===== config.mk =====
export PLATFORM = asap7
export DESIGN_NAME = z_core_rf_wb_arbiter
export DESIGN_NICKNAME = d
export VERILOG_FILES = /design/src/rtl/z_core_pkg.sv /design/src/rtl/z_core_rr_arb2.sv /design/src/rtl/z_core_rf_wb_arbiter.sv
export SDC_FILE = /design/constraint.sdc
export NUM_CORES = 1
export LEC_CHECK = 0
export ABC_CLOCK_PERIOD_IN_PS = 340
export CORE_ASPECT_RATIO = 1.25
export CORE_MARGIN = 1.2
export CORE_UTILIZATION = 40
export CORNER = BC
export DETAILED_ROUTE_END_ITERATION = 8
export DONT_BUFFER_PORTS = 1
export PLACE_DENSITY = 0.6
export REMOVE_ABC_BUFFERS = 1
export SETUP_SLACK_MARGIN = 2.0
export SYNTH_ARGS = -nofsm -noshare
export SYNTH_HDL_FRONTEND = slang
export SYNTH_SLANG_ARGS = --single-unit

===== constraint.sdc =====
# times in ps, capacitances in fF
create_clock -name clk -period 340 [get_ports clk]
set_input_delay 34 -clock clk [delete_from_list [all_inputs] [get_ports clk]]
set_output_delay 34 -clock clk [all_outputs]
set_load 3 [all_outputs]

===== src/rtl/z_core_pkg.sv =====
// z_core_pkg: constants and types shared by the register-file writeback arbiter.
//   XLEN   - register data width
//   NREG   - number of architectural registers
//   REG_AW - register index width (log2 NREG)
//   REG_X0 - index of the hard-wired zero register
//   rr_last_e - which requester was granted most recently
package z_core_pkg;

    localparam int unsigned XLEN   = 32;
    localparam int unsigned NREG   = 32;
    localparam int unsigned REG_AW = 5;
    localparam int unsigned REG_X0 = 0;

    typedef enum logic {
        LAST_A = 1'b0,
        LAST_B = 1'b1
    } rr_last_e;

endpackage


===== src/rtl/z_core_rr_arb2.sv =====
// z_core_rr_arb2: two-input round-robin arbiter.
//   clk   in  system clock, rising edge
//   rst_n in  asynchronous active-low reset (pointer returns to "B last")
//   req   in  [1:0] request vector, bit 0 = A, bit 1 = B
//   gnt   out [1:0] one-hot (or zero) grant, combinational from req and pointer
module z_core_rr_arb2
    import z_core_pkg::*;
(
    input  logic       clk,
    input  logic       rst_n,
    input  logic [1:0] req,
    output logic [1:0] gnt
);

    rr_last_e last_q, last_d;

    always_ff @(posedge clk or negedge rst_n) begin
        if (!rst_n) begin
            last_q <= LAST_B;
        end else begin
            last_q <= last_d;
        end
    end

    // On a tie the requester that was not granted last wins; the pointer
    // only moves when something is granted.
    always_comb begin
        gnt    = '0;
        last_d = last_q;
        if (req[0] && (!req[1] || last_q == LAST_B)) begin
            gnt[0] = 1'b1;
            last_d = LAST_A;
        end else if (req[1]) begin
            gnt[1] = 1'b1;
            last_d = LAST_B;
        end
    end

endmodule


===== src/rtl/z_core_rf_wb_arbiter.sv =====
// z_core_rf_wb_arbiter: shares the register-file write port between the
// execute (A) and memory (B) writeback requesters and keeps a pending-write
// scoreboard for decode hazard detection.
//   clk, reset              clock; asynchronous active-low reset
//   a_valid/a_ready/a_rd/a_data  requester A writeback handshake
//   b_valid/b_ready/b_rd/b_data  requester B writeback handshake
//   alloc_valid/alloc_rd    decode marks a destination register pending
//   rs1/rs2 -> rs1_busy/rs2_busy/hazard  decode hazard query
//   busy_mask               scoreboard contents (bit 0 always 0)
//   rf_we/rf_rd/rf_rd_in    registered write port to the register file
module z_core_rf_wb_arbiter
    import z_core_pkg::*;
#(
    parameter int unsigned XLEN   = z_core_pkg::XLEN,
    parameter int unsigned NREG   = z_core_pkg::NREG,
    parameter int unsigned REG_AW = z_core_pkg::REG_AW
) (
    input  logic              clk,
    input  logic              reset,
    input  logic              a_valid,
    output logic              a_ready,
    input  logic [REG_AW-1:0] a_rd,
    input  logic [XLEN-1:0]   a_data,
    input  logic              b_valid,
    output logic              b_ready,
    input  logic [REG_AW-1:0] b_rd,
    input  logic [XLEN-1:0]   b_data,
    input  logic              alloc_valid,
    input  logic [REG_AW-1:0] alloc_rd,
    input  logic [REG_AW-1:0] rs1,
    input  logic [REG_AW-1:0] rs2,
    output logic              rs1_busy,
    output logic              rs2_busy,
    output logic              hazard,
    output logic [NREG-1:0]   busy_mask,
    output logic              rf_we,
    output logic [REG_AW-1:0] rf_rd,
    output logic [XLEN-1:0]   rf_rd_in
);

    logic [1:0]        gnt;
    logic              grant;
    logic [REG_AW-1:0] g_rd;
    logic [XLEN-1:0]   g_data;

    logic              rf_we_q,    rf_we_d;
    logic [REG_AW-1:0] rf_rd_q,    rf_rd_d;
    logic [XLEN-1:0]   rf_rd_in_q, rf_rd_in_d;
    logic [NREG-1:0]   busy_q,     busy_d;

    z_core_rr_arb2 u_arb (
        .clk   (clk),
        .rst_n (reset),
        .req   ({b_valid, a_valid}),
        .gnt   (gnt)
    );

    // Grants are masked while reset is held so no handshake completes then.
    assign a_ready = gnt[0] & reset;
    assign b_ready = gnt[1] & reset;
    assign grant   = a_ready | b_ready;
    assign g_rd    = b_ready ? b_rd   : a_rd;
    assign g_data  = b_ready ? b_data : a_data;

    always_comb begin
        rf_we_d    = grant && (g_rd != REG_AW'(REG_X0));
        rf_rd_d    = grant ? g_rd   : rf_rd_q;
        rf_rd_in_d = grant ? g_data : rf_rd_in_q;

        // Clear on commit first, then set, so a fresh allocation at the
        // commit edge keeps the register pending.
        busy_d = busy_q;
        if (rf_we_q) begin
            busy_d[rf_rd_q] = 1'b0;
        end
        if (alloc_valid && (alloc_rd != REG_AW'(REG_X0))) begin
            busy_d[alloc_rd] = 1'b1;
        end
        busy_d[REG_X0] = 1'b0;
    end

    always_ff @(posedge clk or negedge reset) begin
        if (!reset) begin
            rf_we_q    <= 1'b0;
            rf_rd_q    <= '0;
            rf_rd_in_q <= '0;
            busy_q     <= '0;
        end else begin
            rf_we_q    <= rf_we_d;
            rf_rd_q    <= rf_rd_d;
            rf_rd_in_q <= rf_rd_in_d;
            busy_q     <= busy_d;
        end
    end

    assign rf_we     = rf_we_q;
    assign rf_rd     = rf_rd_q;
    assign rf_rd_in  = rf_rd_in_q;
    assign busy_mask = busy_q;
    assign rs1_busy  = busy_q[rs1];
    assign rs2_busy  = busy_q[rs2];
    assign hazard    = rs1_busy | rs2_busy;

endmodule


==> Yosys cells after proc, flatten, opt, wreduce, memory -nomap -nowiden <==
Cells that the tools add are included.
{ "word_totals": {"word_cells": 45, "ff_bits": 70} }
{ "classes": {"bitwise_logic": 7, "muxes": 17, "n_lt_le_gt_ge": 6, "n_reduce_logical": 10} }
{ "ops": {"columns": ["operator", "count"], "rows": [
  ["32-bit 2-to-1 mux", 3],
  ["32-bit bitwise AND", 1],
  ["32-bit NOT", 1],
  ["32-bit bitwise OR", 1],
  ["5-bit by 6-bit less-than comparator with 1-bit output, second input constant", 4],
  ["1-bit binary-select mux with 5-bit select", 2],
  ["1-bit demux with 5-bit select", 2],
  ["5-bit by 1-bit >= comparator with 1-bit output, second input constant", 2],
  ["5-bit nonzero test", 2],
  ["1-bit 2-to-1 mux", 9],
  ["1-bit logical AND", 5],
  ["5-bit 2-to-1 mux", 1],
  ["1-bit bitwise AND", 2],
  ["1-bit bitwise OR", 2],
  ["2-bit nonzero test", 1],
  ["1-bit zero test", 1],
  ["1-bit logical OR", 1]
]} }

==> Depth between registers and ports, before layout <==
{ "logic_depth": {"ltp_word": 9, "mapped_depth": 7, "depth_no_buf": 6} }

==> Hierarchy <==
A second synthesis with hierarchy kept.
{ "hier_totals": {"cells_unflattened": 506, "hier_area_um2": 65.829} }
{ "modules_own_cells": {"columns": ["module", "seq_area_each_um2", "n_inst", "cells_per_inst", "area_each_um2"], "rows": [
  ["z_core_rf_wb_arbiter", 26.157, 1, 498, 64.866],
  ["z_core_rr_arb2", 0.379, 1, 8, 0.962]
]} }

==> Least setup slack after synthesis <==
No wires, ideal clock.
{ "synth_path": {"path_kind": "flip-flop to output port", "startpoint": "register busy_q[31] (netlist: busy_mask[31])", "endpoint": "output port hazard", "path_slack_ps": 131.7, "arrival_time_ps": 174.3, "path_buffers": 0, "required_ps": 306.0, "path_stages_with_launch": 7, "cell_sequence": "DFFASRHQNx1 -> INVx1 -> AO21x1 -> AO222x2 -> OR4x1 -> AND4x2 -> OR2x2"} }
{ "synth_via": {"elab_chain_len": 3} }
{ "synth_lines": {"columns": ["element", "line_no", "text"], "rows": [
  ["start, declared", "z_core_rf_wb_arbiter.sv:49", "logic [NREG-1:0] busy_q, busy_d;"],
  ["start signal, assigned", "z_core_rf_wb_arbiter.sv:92", "busy_q <= busy_d;"],
  ["1-bit binary-select mux with 5-bit select", "z_core_rf_wb_arbiter.sv:100", "assign rs1_busy = busy_q[rs1];"],
  ["1-bit 2-to-1 mux (implied by the code)", "z_core_rf_wb_arbiter.sv:100", null],
  ["net rs1_busy", "z_core_rf_wb_arbiter.sv:32", "output logic rs1_busy,"],
  ["1-bit bitwise OR", "z_core_rf_wb_arbiter.sv:102", "assign hazard = rs1_busy | rs2_busy;"],
  ["end, declared", "z_core_rf_wb_arbiter.sv:34", "output logic hazard,"]
]} }
The timed path passes the listed nets, and every way through them passes these cells. The select of a mux whose other input is x is not followed.

==> Worst setup path after layout <==
{ "layout_path": {"startpoint": "register u_arb.last_q", "endpoint": "output port b_ready"} }
{ "layout_via": {"elab_chain_len": 4} }
{ "layout_lines": {"columns": ["element", "line_no", "text"], "rows": [
  ["start, declared", "z_core_rr_arb2.sv:15", "rr_last_e last_q, last_d;"],
  ["start signal, assigned", "z_core_rr_arb2.sv:21", "last_q <= last_d;"],
  ["1-bit logical OR", "z_core_rr_arb2.sv:30", "if (req[0] && (!req[1] || last_q == LAST_B)) begin"],
  ["1-bit logical AND", "z_core_rr_arb2.sv:30", null],
  ["1-bit 2-to-1 mux", "z_core_rr_arb2.sv:30", null],
  ["1-bit bitwise AND", "z_core_rf_wb_arbiter.sv:60", "assign b_ready = gnt[1] & reset;"],
  ["end, declared", "z_core_rf_wb_arbiter.sv:25", "output logic b_ready,"]
]} }
No other way between the ends.

==> summary.txt <==
Status
  • Outcome: completed

Layout
  • Most frequent cells in the layout: 93 x INVx1, 79 x AO21x1, 70 x DFFASRHQNx1, 70 x TIEHIx1, 49 x OA211x2
  • Commonest non-fill, non-tap cell in the layout: INVx1
  • Finished Layout Cells: 672
  • Fill cell total of the finished layout: between 800 and 900
  • Share of layout cells above drive strength 1: between 20% and 30%
  • ANT cells: 0
  • Area growth syn-to-layout: 9.21%
  • Nets: between 600 and 700

Run
  • Max-cap viol count: 0

Floorplanning
  • Die area: approximately 230 sq um
  • Die Width: between 10 and 15 um
  • Initial Utilization: around 41%
  • CORE AREA: 155 sq um
  • Row count: around 50
  • Die H: roughly 17 um
  • IO Pins: 169

GRT
  • GRT Total Usage: under 10%
  • Global-route wire length before repair: about 2400 um
  • Largest net degree at the start of global routing: 71
  • Vias in the first global route: approximately 4500
  • Gr ovfl total: 0

Worst setup path
  • Crit path cell chain: INVx1 -> AO21x2 -> NOR2x2
  • Arrival time at the worst endpoint: 239 ps
  • Slowest cell on crit path: NOR2x2
  • Nature of the critical path startpoint: flip-flop
  • Setup CP Type: reg2out
  • Worst path required time: 306 ps
  • Critical path endpoint category: output pin
  • CP max stage delay: 69 ps
  • Crit Path Max Fanout: between 40 and 50

Drt
  • Vias per cell: around 7.1
  • WL M2: roughly 520 um
  • DR WL M3: roughly 760 um
  • Residual DRC count: 0
  • Avg WL per Cell: around 2.3 um
  • Vias: approximately 4700
  • First drt pass iteration count: 3
  • Final ANT Viol Nets: 0
  • M4 wire length: between 200 and 250 um
  • Wirelength, routed: between 1500 and 2000 um
  • Initial DRC count: 96

Yosys
  • Synth Instances: between 500 and 600
  • Sequential area share after synthesis: roughly two fifths
  • Avg Cell Area, Syn: ~0.13 sq um
  • Post-Syn Area: 64.0 sq um
  • YS warnings: 1
  • Synth unique cells: 25
  • Synthesis-stage register bit count: 70

Hold path
  • Min-delay worst type: in2reg

Timing
  • Tmin final: between 200 and 300 ps
  • Clock skew: approximately 3.5 ps
  • Finish-stage setup viols: 0
  • Fin Setup TNS: 0 ps
  • Unrepaired setup endpoints after global routing: no
  • Max Slew Vio Count: 0
  • Max-slew headroom: ~22%
  • Tcrit/Tclk final: 80.2%
  • FMAX: approximately 3700 MHz
  • Worst-Margin Slew: 249 ps
  • Hold Violations, Final: 0

Place
  • Port-buffer cells: 0
  • Global placement routability congestion: roughly 0.53
  • Hpwl dp: around 1200 um
  • Placed cells: 640

Power
  • Pwr/cell area: roughly 16000 mW/mm^2
  • Leakage: 33.3 nW
  • VDD IR max: 5.35 mV

Clock tree
  • Post_cts resized: 0
  • H-tree depth: 3
  • CTS Hold Bufs: 12
  • CTS tree: done
  • Root Buffer: BUFx4
  • Clock sinks: 70
  • CTS clock-pin slew for the worst setup and hold paths: about 19 ps
  • Post-CTS Setup Bufs: 0
  • Later-pin clock latency in the skew report: roughly 47 ps
  • Clk buf depth: 2
  • CTS Buf Count: 9
==> sequential cells by signal, indices dropped and copies added, names as in the netlist <==
register and cells:
rf_rd 5, busy_mask 31, u_arb.last_q 1, rf_rd_in 32, rf_we 1
==> cell families (layout without fill, tap and decap cells) <==
| group | after synthesis | after routing | share of synthesized area [%] |
|---|---|---|---|
| AO/OA/AOI/OAI | 181 | 181 | 29.8 |
| AND/OR/NAND/NOR | 122 | 122 | 17.2 |
| buffers and inverters | 126 | 126 | 11.4 |
| other | 2 | 71 | 0.137 |
| flip-flops | 70 | 70 | 41.5 |
==> synthesized netlist by cell type (all sizes together) <==
master	instances	area, sq um
AND3	18	1.57
INV	93	4.07
TIEHI	1	0.0437
OA21	10	1.02
TIELO	1	0.0437
NOR2	21	1.90
AO21	80	7.01
OAI21	21	2.45
AND4	5	0.539
OR2	33	2.89
DFFASRHQN	70	26.5
OR4	10	1.02
OR3	11	0.962
BUF	33	3.21
AO222	6	1.05
OA211	49	5.72
OAI22	3	0.437
NAND2	18	1.57
AND2	6	0.525
AOI21	12	1.40
==> per-layer routing <==
| layer | up-vias | GRT usage (%) | share of wire, % |
|---|---|---|---|
| M7 | - | 0 | 0 |
| M6 | 0 | 0 | 0 |
| M5 | 0 | 3.11 | 5.0 |
| M4 | 73 | 5.47 | 14 |
| M3 | 351 | 16.6 | 48 |
| M2 | 2570 | 15.5 | 33 |
| M1 | 1745 | - | - |
==> final timing paths <==
check,from,to,slack (ps),cells after the start
worst max-delay path,u_arb.last_q,b_ready,67,3
worst min-delay path,a_rd[4],rf_rd[4],2,3
worst max register to register,u_arb.last_q,rf_rd[3],68,6
worst min register to register,busy_mask[1],busy_mask[1],39,1
max in group asynchronous,reset,u_arb.last_q,224,1
min in group asynchronous,reset,rf_rd_in[18],27,1
==> metrics by stage <==
step	hold WS [ps]	utilization, %	total power [W]	worst slack [ps]	instance area [sq um]
after floorplan	8.21	-	0.000819	120	63.8
after global placement	22.9	43.2	0.000863	88.8	66.8
after detailed placement	20.5	43.2	0.000868	88.4	66.8
after CTS	0.0774	45.0	0.00111	70.7	69.6
after global routing	0.270	45.2	0.00115	56.3	69.9
final	2.10	45.2	0.00111	67.4	69.9
==> cell type report <==
cell class	instances	area (sq um)	share of cell area, %
Tie cell	71	3.11	4.45
Timing Repair Buffer	17	1.25	1.80
Multi-Input combinational cell	303	30.1	43.0
Tap cell	102	2.97	4.26
Sequential cell	70	26.5	38.0
Clock inverter	2	0.146	0.209
Inverter	93	4.07	5.82
Clock buffer	14	1.71	2.44
==> where the power goes <==
| part | internal, W | switching [W] |
|---|---|---|
| logic | 0.000163 | 0.000247 |
| clock network | 0.000126 | 0.000110 |
| registers | 0.000386 | 0.0000738 |
==> critical path: cells and delay by family, from the launching register on <==
family	cells	cell delay (ps)
AND/OR/NAND/NOR	1	69
flip-flops	1	40
buffers and inverters	1	15
AO/OA/AOI/OAI	1	47
Note: power is estimated with default switching activity, not from simulation.
